File: src/rtl/sum_accumulator_pkg.sv
// rtl/sum_accumulator_pkg.sv - shared widths, FSM state type and log2 helper
package sum_accumulator_pkg;

  // Defaults shared with the upstream registered 8-bit adder stage
  localparam int DEF_IN_W  = 9;
  localparam int DEF_ACC_W = 16;
  localparam int DEF_N     = 8;

  typedef enum logic [1:0] {
    ST_IDLE  = 2'd0,
    ST_ACCUM = 2'd1,
    ST_HOLD  = 2'd2
  } state_t;

  // Ceiling log2; N is a power of two so this is exact
  function automatic int log2n(input int n);
    int r;
    r = 0;
    for (int i = 0; i < 31; i++) begin
      if ((1 << i) < n) r = i + 1;
    end
    return r;
  endfunction

endpackage

File: src/rtl/sum_accumulator_acc_core.sv
// rtl/sum_accumulator_acc_core.sv - accumulator adder, sticky overflow and run counter
module sum_accumulator_acc_core
  import sum_accumulator_pkg::*;
#(
  parameter int IN_W  = DEF_IN_W,
  parameter int ACC_W = DEF_ACC_W,
  parameter int N     = DEF_N
) (
  input  logic             clk,
  input  logic             reset,
  input  logic             i_clear,
  input  logic             i_en,
  input  logic [IN_W-1:0]  i_sum,
  output logic [ACC_W-1:0] o_acc_next,
  output logic             o_ovf_next,
  output logic             o_last
);

  localparam int LOG2N = log2n(N);
  localparam int CW    = LOG2N + 1;

  logic [ACC_W-1:0] r_acc;
  logic             r_ovf;
  logic [CW-1:0]    r_count;
  logic [ACC_W:0]   w_sum;

  // One extra bit catches the carry out of the accumulator's top bit
  assign w_sum      = {1'b0, r_acc} + {{(ACC_W + 1 - IN_W){1'b0}}, i_sum};
  assign o_acc_next = w_sum[ACC_W-1:0];
  assign o_ovf_next = r_ovf | w_sum[ACC_W];
  assign o_last     = (r_count == CW'(N - 1));

  // Accumulate on each accepted sum; clear wins at the start of a run
  always_ff @(posedge clk or posedge reset) begin
    if (reset) begin
      r_acc   <= '0;
      r_ovf   <= 1'b0;
      r_count <= '0;
    end else if (i_clear) begin
      r_acc   <= '0;
      r_ovf   <= 1'b0;
      r_count <= '0;
    end else if (i_en) begin
      r_acc   <= o_acc_next;
      r_ovf   <= o_ovf_next;
      r_count <= r_count + CW'(1);
    end
  end

endmodule

File: src/rtl/sum_accumulator.sv
// rtl/sum_accumulator.sv - accumulates N adder sums and presents total/mean/overflow
module sum_accumulator
  import sum_accumulator_pkg::*;
#(
  parameter int IN_W  = DEF_IN_W,
  parameter int ACC_W = DEF_ACC_W,
  parameter int N     = DEF_N
) (
  input  logic             clk,
  input  logic             reset,
  input  logic             start,
  input  logic             in_valid,
  output logic             in_ready,
  input  logic [IN_W-1:0]  in_sum,
  output logic             out_valid,
  input  logic             out_ready,
  output logic [ACC_W-1:0] out_total,
  output logic [IN_W-1:0]  out_avg,
  output logic             out_ovf,
  output logic             busy
);

  localparam int LOG2N = log2n(N);

  state_t           r_state;
  logic             w_accept;
  logic             w_clear;
  logic [ACC_W-1:0] w_acc_next;
  logic             w_ovf_next;
  logic             w_last;
  logic [IN_W-1:0]  w_avg;

  // Handshake flags come from the registered state only
  assign in_ready  = (r_state == ST_ACCUM);
  assign out_valid = (r_state == ST_HOLD);
  assign busy      = (r_state != ST_IDLE);

  assign w_accept = in_valid & in_ready;
  assign w_clear  = (r_state == ST_IDLE) & start;

  // A wrapped accumulator makes the mean meaningless, so saturate it
  assign w_avg = w_ovf_next ? {IN_W{1'b1}} : IN_W'(w_acc_next >> LOG2N);

  sum_accumulator_acc_core #(
    .IN_W  (IN_W),
    .ACC_W (ACC_W),
    .N     (N)
  ) u_acc_core (
    .clk        (clk),
    .reset      (reset),
    .i_clear    (w_clear),
    .i_en       (w_accept),
    .i_sum      (in_sum),
    .o_acc_next (w_acc_next),
    .o_ovf_next (w_ovf_next),
    .o_last     (w_last)
  );

  // Run control; the result registers load on the edge of the final accept
  always_ff @(posedge clk or posedge reset) begin
    if (reset) begin
      r_state   <= ST_IDLE;
      out_total <= '0;
      out_avg   <= '0;
      out_ovf   <= 1'b0;
    end else begin
      case (r_state)
        ST_IDLE: begin
          if (start) r_state <= ST_ACCUM;
        end
        ST_ACCUM: begin
          if (w_accept && w_last) begin
            r_state   <= ST_HOLD;
            out_total <= w_acc_next;
            out_avg   <= w_avg;
            out_ovf   <= w_ovf_next;
          end
        end
        ST_HOLD: begin
          if (out_ready) r_state <= ST_IDLE;
        end
        default: r_state <= ST_IDLE;
      endcase
    end
  end

endmodule

File: config.mk
export PLATFORM = ihp-sg13g2
export DESIGN_NAME = sum_accumulator
export DESIGN_NICKNAME = d
export VERILOG_FILES = /design/src/rtl/sum_accumulator_pkg.sv /design/src/rtl/sum_accumulator_acc_core.sv /design/src/rtl/sum_accumulator.sv
export SDC_FILE = /design/constraint.sdc
export NUM_CORES = 1
export LEC_CHECK = 0
export ABC_AREA = 1
export BUFFER_PORTS_ARGS = -buffer_cell sg13g2_buf_4
export CAP_MARGIN = 10
export CORE_UTILIZATION = 60
export DETAILED_ROUTE_END_ITERATION = 10
export PLACE_DENSITY = 0.87
export SYNTH_ARGS = -nofsm -noshare
export SYNTH_HDL_FRONTEND = slang
export SYNTH_SLANG_ARGS = --single-unit
export TNS_END_PERCENT = 30
File: constraint.sdc
create_clock -name clk -period 3.9 [get_ports clk]
set_input_delay 0.195 -clock clk [delete_from_list [all_inputs] [get_ports clk]]
set_output_delay 0.195 -clock clk [all_outputs]
set_load 0.02 [all_outputs]
## Word-level counts from Yosys, hierarchy flattened

Cells that the tools add are included.

| word-level totals | value |
|---|---|
| logic and storage cells | 35 |
| output and inout bits | 29 |
| input port bits | 14 |
| flip-flop bits (word level) | 49 |

| cells by class | value |
|---|---|
| multiplexer cells | 11 |
| add/sub/neg operators | 2 |
| equality and inequality tests | 6 |
| reductions and logical operators | 6 |
| bitwise operators | 3 |

Operators by type and width:

| kind | count |
|---|---|
| 16-bit two-way mux | 2 |
| 16-bit by 9-bit adder with 17-bit output | 1 |
| 9-bit two-way mux | 1 |
| 4-bit two-way mux | 2 |
| 2-bit two-way mux | 3 |
| 2-bit case mux with 3 select lines | 1 |
| 4-bit by 1-bit adder with 4-bit output (second input constant) | 1 |
| 4-bit by 3-bit equality test with 1-bit output (second input constant) | 1 |
| 2-bit by 1-bit != test with 1-bit output (second input constant) | 2 |
| 2-bit nonzero test | 2 |
| 3-bit AND reduction | 1 |
| 1-bit bitwise AND | 2 |
| 2-bit by 1-bit equality test with 1-bit output (second input constant) | 1 |
| 2-bit equality test (second input constant) | 1 |
| 2-bit logical NOT | 1 |
| 1-bit two-way mux | 2 |
| 2-bit != test (second input constant) | 1 |
| 2-bit AND reduction | 1 |
| 1-bit logical AND | 1 |
| 1-bit OR | 1 |

## Depth between registers and ports, before layout

Gate-level depths: netlist of the first run.

| logic depth | value |
|---|---|
| depth after elaboration | 5 |
| gate-level depth with buffers | 20 |
| depth with buffers taken out | 20 |

## Hierarchy

A second synthesis of the first run with hierarchy kept.

| second synthesis, totals | value |
|---|---|
| cells, all modules | 305 |
| area, all modules | 4,663.0 um^2 |

Modules (own cells, without submodules):

| module | area an instance (um^2) | cells each | times used | sequential area each (um^2) |
|---|---|---|---|---|
| sum_accumulator | 2,385.9 | 137 | 1 | 1,371.7 |
| sum_accumulator_acc_core | 2,277.1 | 168 | 1 | 1,028.8 |

## Least setup slack after synthesis of the first run

OpenSTA, ideal clock, no wires.

| timing | value |
|---|---|
| path kind | reg2reg |
| start point | register u_acc_core.r_acc[0] |
| end point | register out_ovf |
| data required time | 3,771 ps |
| period minus slack after synthesis | 1,780 ps |
| arrival time | 1,652 ps |
| path buffers | 0 |
| cell stages (with the launch flop) | 21 |
| setup time | 129 ps |
| slack | 2,120 ps |
| cells stage by stage | dfrbpq_1 -> nand2_2 -> o21ai_1 -> nand2_1 -> nand2_2 -> nand2_2 -> nand2_2 -> nand2_2 -> nand2_2 -> nand2_2 -> nand2_2 -> nand3_1 -> nand2_2 -> nand2_2 -> nand2_2 -> nand3_1 -> nor3_2 -> nand3_1 -> nand2b_2 -> nand2_2 -> o21ai_1 |

| between the ends | value |
|---|---|
| cells in the longest elaborated chain, start to end | 2 |

Ends and longest elaborated chain:

| element | RTL line | source |
|---|---|---|
| start, declared | sum_accumulator_acc_core.sv:22 | `logic [ACC_W-1:0] r_acc;` |
| start signal, assigned | sum_accumulator_acc_core.sv:44 | `r_acc <= o_acc_next;` |
| 16-bit by 9-bit adder with 17-bit output | sum_accumulator_acc_core.sv:28 | `assign w_sum = {1'b0, r_acc} + {{(ACC_W + 1 - IN_W){1'b0}}, i_sum};` |
| 1-bit OR | sum_accumulator_acc_core.sv:30 | `assign o_ovf_next = r_ovf \| w_sum[ACC_W];` |
| end signal, assigned | sum_accumulator.sv:76 | `out_ovf <= w_ovf_next;` |
| end, declared | sum_accumulator.sv:19 | `output logic out_ovf,` |

No other way between the ends.
A chain may end at the register's enable or synchronous reset.

## Final worst setup path of the first run

| timing | value |
|---|---|
| start point | register u_acc_core.r_acc[0] |
| end point | register out_avg[8] |

| between the ends | value |
|---|---|
| cells in the longest elaborated chain, start to end | 3 |

Ends and longest elaborated chain:

| element | RTL line | source |
|---|---|---|
| 16-bit by 9-bit adder with 17-bit output * | sum_accumulator_acc_core.sv:28 |  |
| 1-bit OR | sum_accumulator_acc_core.sv:30 |  |
| 9-bit two-way mux * | sum_accumulator.sv:42 | `assign w_avg = w_ovf_next ? {IN_W{1'b1}} : IN_W'(w_acc_next >> LOG2N);` |
| end signal, assigned | sum_accumulator.sv:75 | `out_avg <= w_avg;` |
| end, declared | sum_accumulator.sv:18 | `output logic [IN_W-1:0] out_avg,` |

Mark *: on every way between the ends. The rest lies on a longest branch, timed or not.

==> results of run 1 <==
## cell usage in the layout (no fill, tap or decap), drive strengths merged
| cell | count |
|---|---|
| buf | 67 |
| nand2 | 59 |
| dfrbpq | 49 |
| inv | 37 |
| o21ai | 25 |
| nor2 | 19 |
| a21oi | 17 |
| a21o | 10 |
| xor2 | 9 |
| nand3 | 6 |
| xnor2 | 6 |
| nor2b | 4 |
| nor3 | 4 |
| nand2b | 4 |
| mux2 | 3 |
| a221oi | 1 |
## through the flow
step           util (%)  power [mW]  setup WS [ns]  hold slack [ns]  cells
2_1_floorplan         -        1.34           2.12            0.268    251
3_3_place_gp       73.9        1.55           1.86            0.278    304
3_5_place_dp       73.9        1.57           1.77            0.284    304
4_1_cts            76.5        1.77           1.80            0.173    320
5_1_grt            76.5        1.85           1.54            0.160    320
6_report           76.5        1.76           1.75            0.173    320
## cells by family (layout without fill, tap and decap cells)
family / count (synthesis) / count (layout) / share of synthesized area (%)
and+or+nand+nor: 96 / 96 / 18.9
AOI/OAI and AO/OA: 53 / 53 / 12.5
DFF: 49 / 49 / 57.4
buffers and inverters: 35 / 104 / 4.77
xor gates and xnor gates: 15 / 15 / 5.20
muxes: 3 / 3 / 1.30
## per-layer routing
layer / wire length, microns / track usage, %
Metal4: 145 / 0
Metal5: 0 / 0
Metal2: 4080 / 20.6
Metal3: 2990 / 10.8
## worst register-to-register path, stage delays in order (launching register included)
cell	delay, ns
dfrbpq_1	0.22
nand2_2	0.07
o21ai_1	0.14
nand2_1	0.09
nand2_2	0.06
nand2_2	0.05
nand2_2	0.05
nand2_2	0.05
nand2_2	0.05
nand2_2	0.05
nand2_2	0.04
nand3_1	0.08
nand2_2	0.06
nand2_2	0.05
nand2_2	0.05
nand3_1	0.19
nor3_2	0.19
nand3_1	0.18
nand2b_2	0.07
nand2_2	0.06
buf_1	0.15
nand2_1	0.07
## state kept, by name (all words and copies together), names as in the netlist
register	cells
u_acc_core.r_acc	16
out_total	16
u_acc_core.r_count	4
out_avg	9
u_acc_core.r_ovf	1
out_ovf	1
r_state	2
## final cells by class
class                   instances  share of cell area, %
clock buffers                   9                   2.59
clock inverters                 7                  0.756
inverters                      30                   3.24
repair buffers                 58                   14.4
flip-flops and latches         49                   47.6
multi-input cells             167                   31.4
## how the worst max path moves through the flow
stage,to,slack [ns],cells after the start
global placement,out_avg[8],1.86,22
CTS,out_avg[8],1.80,21
global route,out_avg[8],1.54,21
detailed placement,out_avg[8],1.77,22
finish,out_avg[8],1.75,21
floorplan,out_ovf,2.12,20
## power breakdown
group / switching [mW] / internal (mW) / total, mW
combinational: 0.302 / 0.246 / 0.548
sequential: 0.0744 / 0.937 / 1.01
clock: 0.110 / 0.0904 / 0.201
==> impl_metrics.py, run 1 <==
metrics = {
    "run_status": {
        "outcome": "complete, no violations",
    },
    "clock_network": {
        "clk_pin_slew_ns": 0.05,
        "postCtsResizedCells": 0,
        "insertion_delay_ns": 0.23,
        "cts.path.max_buffers": 2,
        "cts_tree": "done",
        "cts_hold_buf": 0,
        "cts_made_buffers": 9,
        "root_buffer": "buf_4",
        "postCtsSetupBuffers": 0,
        "cts_sinks": 49,
        "h-tree-depth": 3,
    },
    "timing": {
        "maxSlewHeadroom_pct": 91.7,
        "setup_viol": 0,
        "max_freq_mhz": 466,
        "drv_fanout": 0,
        "fin_crit_sh_pct": 55.0,
        "final_max_slew_viol_count": 0,
        "min_period_ns": 2.15,
        "fin_worst_skew_ns": 0.00386,
        "fin_tns_setup_ns": 0,
        "tightestPinTransition_ns": 0.207,
        "rsz0062_at_grt": "false",
        "hold_viol_final": 0,
    },
    "synth": {
        "synth_area_leader_cell": "dfrbpq_1",
        "yosysMostFrequentCell": "dfrbpq_1",
        "synth_ff_type": "dfrbpq_1",
        "syn_nets": 265,
        "synth_top_area_share_pct": 57.4,
        "synthTopCellsByArea": "dfrbpq_1 57%, nand2_1 8.2%, o21ai_1 5.4%, inv_1 3.9%, a21oi_1 3.7%",
        "yosys-top-cells-count": "49 x dfrbpq_1, 47 x nand2_1, 30 x inv_1, 25 x o21ai_1, 18 x nor2_1",
        "synth_warnings": 1,
        "ys_ff_latch": 49,
        "synthCells": 251,
        "yosysSeqAreaShare_pct": 57.4,
        "avgSynthCellArea_sq_um": 16.7,
        "netlist_area_sq_mm": 0.00418,
        "netlist-cell-type-count": 20,
    },
    "floorplanning": {
        "start_util_pct": 63.5,
        "ios": 43,
        "tapCellCount": 0,
        "fp.dieW_microns": 119,
        "die_h_microns": 119,
        "core_area_sq_mm": 0.00659,
        "num_rows": 21,
        "dieArea_sq_mm": 0.0140,
    },
    "drt": {
        "ant_nets": 0,
        "via_per_inst": 5.70,
        "drtIter0Drc": 91,
        "drc": 0,
        "vias": 1823,
        "wl_per_cell_microns": 22.5,
        "wl_microns": 7210,
        "first_pass_iters": 4,
    },
    "setup_path": {
        "path_max_fanout": 8,
        "critPathArrivalTime_ns": 2.25,
        "rr_endpoint": "out_avg[8]",
        "r2r.worst_path.cells": 21,
        "crit_buf_inv": 1,
        "cp_top_family": "simple AND/OR/NAND/NOR gates",
        "cp_data_required_time_ns": 4.01,
        "r2r_slack_ns": 1.75,
        "timing.critical_path.mode_cell": "nand2_2",
        "crit_slowest_cell": "dfrbpq_1",
        "cp-end-kind": "flip-flop",
        "crit_chain": "nand2_2, o21ai_1, nand2_1, nand2_2, nand2_2, nand2_2, nand2_2, nand2_2, nand2_2, nand2_2, nand3_1, nand2_2, nand2_2, nand2_2, nand3_1, nor3_2, nand3_1, nand2b_2, nand2_2, buf_1, nand2_1",
        "critical_path.startpoint": "u_acc_core.r_acc[0]",
        "slowest_delay_ns": 0.22,
        "reg2reg_from": "u_acc_core.r_acc[0]",
        "start_kind": "flip-flop",
        "crit_type": "reg2reg",
    },
    "global_routing": {
        "grt.total_usage_pct": 7.53,
        "grt.overflow.total": 0,
        "grt_pass1_vias": 1896,
        "grt_max_degree": 9,
        "grt_pass1_wl_microns": 11700,
        "antenna_found_initial": 0,
    },
    "place": {
        "place.gp.congestion": 0.503,
        "port_buffers": 42,
        "hpwl_microns": 5750,
        "placedInstanceArea_sq_mm": 0.00487,
    },
    "layout": {
        "nets": 329,
        "area_growth_pct": 20.5,
        "fill_cells": 300,
        "layout-drive-gt1-share_pct": 20.6,
        "seq_area_sq_mm": 0.00240,
        "multi_input_area_sq_mm": 0.00158,
        "finish.instance_area_sq_mm": 0.00504,
        "num_antenna_cells": 0,
    },
    "power_and_ir_drop": {
        "max-vdd-ir-drop_mv": 2.26,
        "power_density_mw_per_mm2": 349,
        "leakage_nw": 127,
    },
    "min_path": {
        "hp-start": "out_ready",
        "hold_path.class": "in2reg",
        "min_path_cells": 3,
        "min_to": "r_state[1]",
    },
    "job": {
        "drv_cap": 0,
    },
}
Note: power is estimated with default switching activity, not from simulation.
==> run 2: changes to the inputs <==
Settings changed: CORE_UTILIZATION 60 to 55, PLACE_DENSITY 0.87 to 0.81.
Clock period 3.9 ns to 2.05 ns, I/O delays scaled along.
==> impl_metrics.py, run 2 (same netlist as run 1, synthesis figures left out) <==
metrics = {
    "timing": {
        "final_max_slew_viol_count": 0,
        "hold_slack_ns": 0.0646,
        "maxSlewHeadroom_pct": 90.3,
        "tightestPinTransition_ns": 0.243,
        "setup_viol": 0,
        "max_freq_mhz": 542,
        "hold_viol_final": 0,
        "min_period_ns": 1.84,
        "drv_fanout": 0,
        "fin_worst_skew_ns": 0.00308,
        "fin_crit_sh_pct": 90.0,
    },
    "floorplanning": {
        "die_h_microns": 122,
        "num_rows": 22,
        "ios": 43,
        "fp.dieW_microns": 122,
        "dieArea_sq_mm": 0.0149,
        "start_util_pct": 57.9,
        "core_area_sq_mm": 0.00722,
        "tapCellCount": 0,
    },
    "clock_network": {
        "h-tree-depth": 3,
        "insertion_delay_ns": 0.23,
        "clk_pin_slew_ns": 0.05,
        "cts.path.max_buffers": 2,
        "cts_sinks": 49,
        "cts_made_buffers": 9,
        "root_buffer": "buf_4",
        "cts_tree": "done",
    },
    "place": {
        "hpwl_microns": 5820,
        "dp.cells": 307,
        "port_buffers": 42,
        "place.gp.congestion": 0.489,
        "placedInstanceArea_sq_mm": 0.00490,
    },
    "setup_path": {
        "critical_path.startpoint": "u_acc_core.r_acc[0]",
        "reg2reg_from": "u_acc_core.r_acc[0]",
        "path_max_fanout": 8,
        "timing.critical_path.mode_cell": "nand2_2",
        "crit_slowest_cell": "dfrbpq_1",
        "cp_data_required_time_ns": 2.16,
        "slowest_delay_ns": 0.22,
        "cp-end-kind": "flip-flop",
        "critPathArrivalTime_ns": 1.96,
        "crit_type": "reg2reg",
        "crit_chain": "nand2_2, o21ai_1, nand2_1, nand2_2, nand2_2, nand2_2, nand2_2, nand2_2, nand2_2, nand2_2, nand3_1, nand2_2, nand2_2, nand2_2, nand3_1, nor3_2, nand3_1, nand2b_2, nand2_2, buf_2, nand2_1",
        "start_kind": "flip-flop",
    },
    "layout": {
        "final_cell_mix": "51 x buf_4, 49 x dfrbpq_1, 47 x nand2_1",
        "fill_cells": 338,
        "nets": 335,
        "finish.instance_area_sq_mm": 0.00509,
        "num_antenna_cells": 0,
        "final_common_cell": "buf_4",
        "layout-drive-gt1-share_pct": 20.9,
        "top_regs": "out_total x16, u_acc_core.r_acc x16, out_avg x9",
        "instances_no_fill": 326,
        "area_growth_pct": 21.6,
    },
    "global_routing": {
        "grt.total_usage_pct": 7.38,
        "grt.overflow.total": 0,
        "grt_max_degree": 9,
        "antenna_found_initial": 0,
        "grt_pass1_vias": 1910,
        "grt_pass1_wl_microns": 11900,
    },
    "power_and_ir_drop": {
        "pwr-share-seq_pct": 57.3,
        "power.switching_mw": 0.927,
        "p_clk_share_pct": 11.4,
        "fin_total_pwr_mw": 3.35,
        "power_density_mw_per_mm2": 659,
        "internal_power_mw": 2.43,
        "combinationalPowerShare_pct": 31.2,
        "max-vdd-ir-drop_mv": 9.26,
        "leakage_nw": 167,
        "swShare_pct": 27.6,
    },
    "min_path": {
        "hold_path.class": "in2reg",
        "hp-start": "out_ready",
    },
    "drt": {
        "vias": 1824,
        "via_per_inst": 5.60,
        "drc": 0,
        "first_pass_iters": 4,
        "wl_per_cell_microns": 22.4,
        "wl_microns": 7310,
        "ant_nets": 0,
        "drtIter0Drc": 93,
    },
    "job": {
        "drv_cap": 0,
    },
    "run_status": {
        "outcome": "complete, no violations",
    },
}
-- run 2: changes by cell type in the layout (fill, tap and decap cells not counted) --
cell and change:
buf_1 +4, buf_2 +2
-- run 2: cell type report --
class | count | area, sq um | area share [%]
Sequential cell | 49 | 2400 | 47.2
Multi-Input combinational cell | 167 | 1580 | 31.1
Timing Repair Buffer | 64 | 773 | 15.2
Inverter | 30 | 163 | 3.21
Clock buffer | 9 | 131 | 2.57
Clock inverter | 7 | 38.1 | 0.749
-- run 2: metal layers --
layer,vias up,track usage [%],wire length [microns]
Metal1,987,-,-
Metal2,790,19.0,3830
Metal3,47,10.9,3110
Metal4,0,0.608,369
Metal5,-,0,0
-- run 2: final timing paths --
check                                         to  slack (ns)  depth (start not counted)
max in group asynchronous   u_acc_core.r_acc[14]        1.45                          4
max                                   out_avg[7]        0.21                         21
max reg2reg                           out_avg[7]        0.21                         21
min                                   r_state[1]        0.06                          3
min reg2reg                 u_acc_core.r_acc[12]        0.29                          2
min in group asynchronous  u_acc_core.r_count[2]        0.12                          2
-- run 2: timing repair --
action                     in CTS  in global routing
setup endpoints to repair       0                 12
setup buffers                   0                  3
resized for setup               0                  2
hold buffers                    0                  0
-- run 2: critical path, delay by kind of cell (launching register included) --
kind | cells | cell delay [ns]
and+or+nand+nor | 19 | 1.29
AOI/OAI and AO/OA | 1 | 0.11
DFF | 1 | 0.22
buffers and inverters | 1 | 0.12
-- run 2: stage by stage --
step	setup TNS, ns	util (%)	setup slack (ns)
6_report	0	70.4	0.206
5_1_grt	-0.0279	70.4	-0.0117
4_1_cts	0	70.1	0.141
3_5_place_dp	0	67.8	0.158
3_3_place_gp	0	67.8	0.243
2_1_floorplan	0	-	0.270
-- run 2: power by group through the flow --
stage | clock [mW] | combinational (mW) | sequential, mW
finish | 0.383 | 1.05 | 1.92
global route | 0.433 | 1.16 | 1.95
CTS | 0.393 | 1.05 | 1.93
detailed placement | 0 | 1.05 | 1.94
global placement | 0 | 1.02 | 1.93
floorplan | 0 | 0.530 | 2.02
==> run 3: changes to the inputs <==
Settings changed: CORE_MARGIN set to 22.
==> impl_metrics.py, run 3 (same netlist as run 1, synthesis figures left out) <==
metrics = {
    "run_status": {
        "outcome": "complete, no violations",
    },
    "place": {
        "port_buffers": 42,
        "hpwl_microns": 5920,
        "place.gp.congestion": 0.516,
        "preCtsSetupSlack_ns": 0.175,
    },
    "setup_path": {
        "critPathArrivalTime_ns": 1.98,
        "start_kind": "flip-flop",
        "cp_data_required_time_ns": 2.16,
        "path_max_fanout": 8,
        "r2r.worst_path.cells": 21,
        "crit_type": "reg2reg",
        "cp-end-kind": "flip-flop",
    },
    "timing": {
        "fin_worst_skew_ns": 0.00494,
        "hold_viol_final": 0,
        "max_freq_mhz": 534,
        "fin_crit_sh_pct": 91.3,
        "hold_slack_ns": 0.0737,
        "rsz0062_at_grt": "false",
        "fin_tns_setup_ns": 0,
        "min_period_ns": 1.87,
        "worst_slack_ns": 0.178,
        "final_max_slew_viol_count": 0,
        "drv_fanout": 0,
        "tightestPinTransition_ns": 0.234,
        "maxSlewHeadroom_pct": 90.7,
        "setup_viol": 0,
    },
    "clock_network": {
        "root_buffer": "buf_4",
        "cts_sinks": 49,
        "cts.path.max_buffers": 2,
        "cts_tree": "done",
        "clk_pin_slew_ns": 0.05,
        "cts_hold_buf": 0,
        "insertion_delay_ns": 0.23,
        "cts_made_buffers": 9,
        "h-tree-depth": 3,
    },
    "layout": {
        "area_growth_pct": 21.7,
        "num_antenna_cells": 0,
        "layout-drive-gt1-share_pct": 21.2,
        "final_common_cell": "buf_4",
        "nets": 335,
        "top_regs": "out_total x16, u_acc_core.r_acc x16, out_avg x9",
        "utilization_pct": 70.5,
        "final_cell_mix": "51 x buf_4, 49 x dfrbpq_1, 47 x nand2_1",
    },
    "job": {
        "drv_cap": 0,
    },
    "floorplanning": {
        "num_rows": 22,
        "ios": 43,
        "tapCellCount": 0,
        "die_h_microns": 131,
        "core_area_sq_mm": 0.00722,
        "dieArea_sq_mm": 0.0172,
        "fp.dieW_microns": 131,
        "start_util_pct": 57.9,
    },
    "min_path": {
        "hold_path.class": "in2reg",
        "min_path_cells": 3,
    },
    "drt": {
        "drc": 0,
        "vias": 1820,
        "metal4_length_microns": 235,
        "drtIter0Drc": 82,
        "wl_metal3_microns": 3150,
        "via_per_inst": 5.58,
        "wl_metal2_microns": 3920,
        "wl_microns": 7340,
        "wl_per_cell_microns": 22.5,
        "ant_nets": 0,
        "first_pass_iters": 4,
    },
    "global_routing": {
        "antenna_found_initial": 0,
        "grt.total_usage_pct": 6.12,
        "grt_pass1_vias": 1910,
        "grt.overflow.total": 0,
        "grt_pass1_wl_microns": 11800,
        "grt_max_degree": 9,
    },
    "power_and_ir_drop": {
        "max-vdd-ir-drop_mv": 15.3,
        "power_density_mw_per_mm2": 658,
        "leakage_nw": 171,
    },
}
-- run 3: cell count changes in the layout (fill, tap and decap cells not counted) --
cell,previous run,this run
buf_2,2,3
buf_1,20,19
-- run 3: path summary, 6_finish.rpt --
check                      slack, ns                   end                  from
min                             0.07            r_state[1]             out_ready
max reg2reg                     0.18            out_avg[2]   u_acc_core.r_acc[0]
max                             0.18            out_avg[2]   u_acc_core.r_acc[0]
max in group asynchronous       1.33          out_total[1]                 reset
min reg2reg                     0.30  u_acc_core.r_acc[12]  u_acc_core.r_acc[12]
min in group asynchronous       0.15          out_total[8]                 reset
-- run 3: layout make-up --
cell class	instances	area (sq um)
repair buffers	64	775
fillers	322	2130
clock buffers	9	131
flip-flops and latches	49	2400
multi-input cells	167	1580
inverters	30	163
clock inverters	7	38.1
-- run 3: metrics by stage --
stage / instances / area [sq um] / power, mW
global placement: 308 / 4910 / 2.96
finish: 326 / 5090 / 3.35
floorplan: 251 / 4180 / 2.55
global route: 326 / 5090 / 3.53
CTS: 324 / 5070 / 3.38
detailed placement: 308 / 4910 / 2.99
-- run 3: power breakdown --
part	internal, mW	switching, mW
combinational	0.470	0.570
sequential	1.78	0.142
clock	0.172	0.212
-- run 3: routing by layer --
| metal | up-vias | global-route usage, % | part of all wire (%) |
|---|---|---|---|
| Metal3 | 39 | 9.18 | 43 |
| Metal4 | 2 | 0 | 3.2 |
| Metal5 | - | 0 | 0.52 |
| Metal1 | 987 | - | - |
| Metal2 | 792 | 16.1 | 53 |
-- run 3: worst max-delay path, stage by stage, from the launching register on --
cell and delay, ns:
dfrbpq_1 0.22, nand2_2 0.07, o21ai_1 0.13, nand2_1 0.09, nand2_2 0.05, nand2_2 0.05
nand2_2 0.05, nand2_2 0.05, nand2_2 0.05, nand2_2 0.05, nand2_2 0.04, nand3_1 0.08
nand2_2 0.06, nand2_2 0.05, nand2_2 0.05, nand3_1 0.11, nor3_2 0.10, nand3_1 0.17
nand2b_2 0.08, nand2_2 0.06, buf_2 0.12, nand2_1 0.04
-- run 3: timing repair --
action | CTS | global route
setup buffers | 0 | 2
gates resized for setup | 0 | 1
setup endpoints to repair | 0 | 8
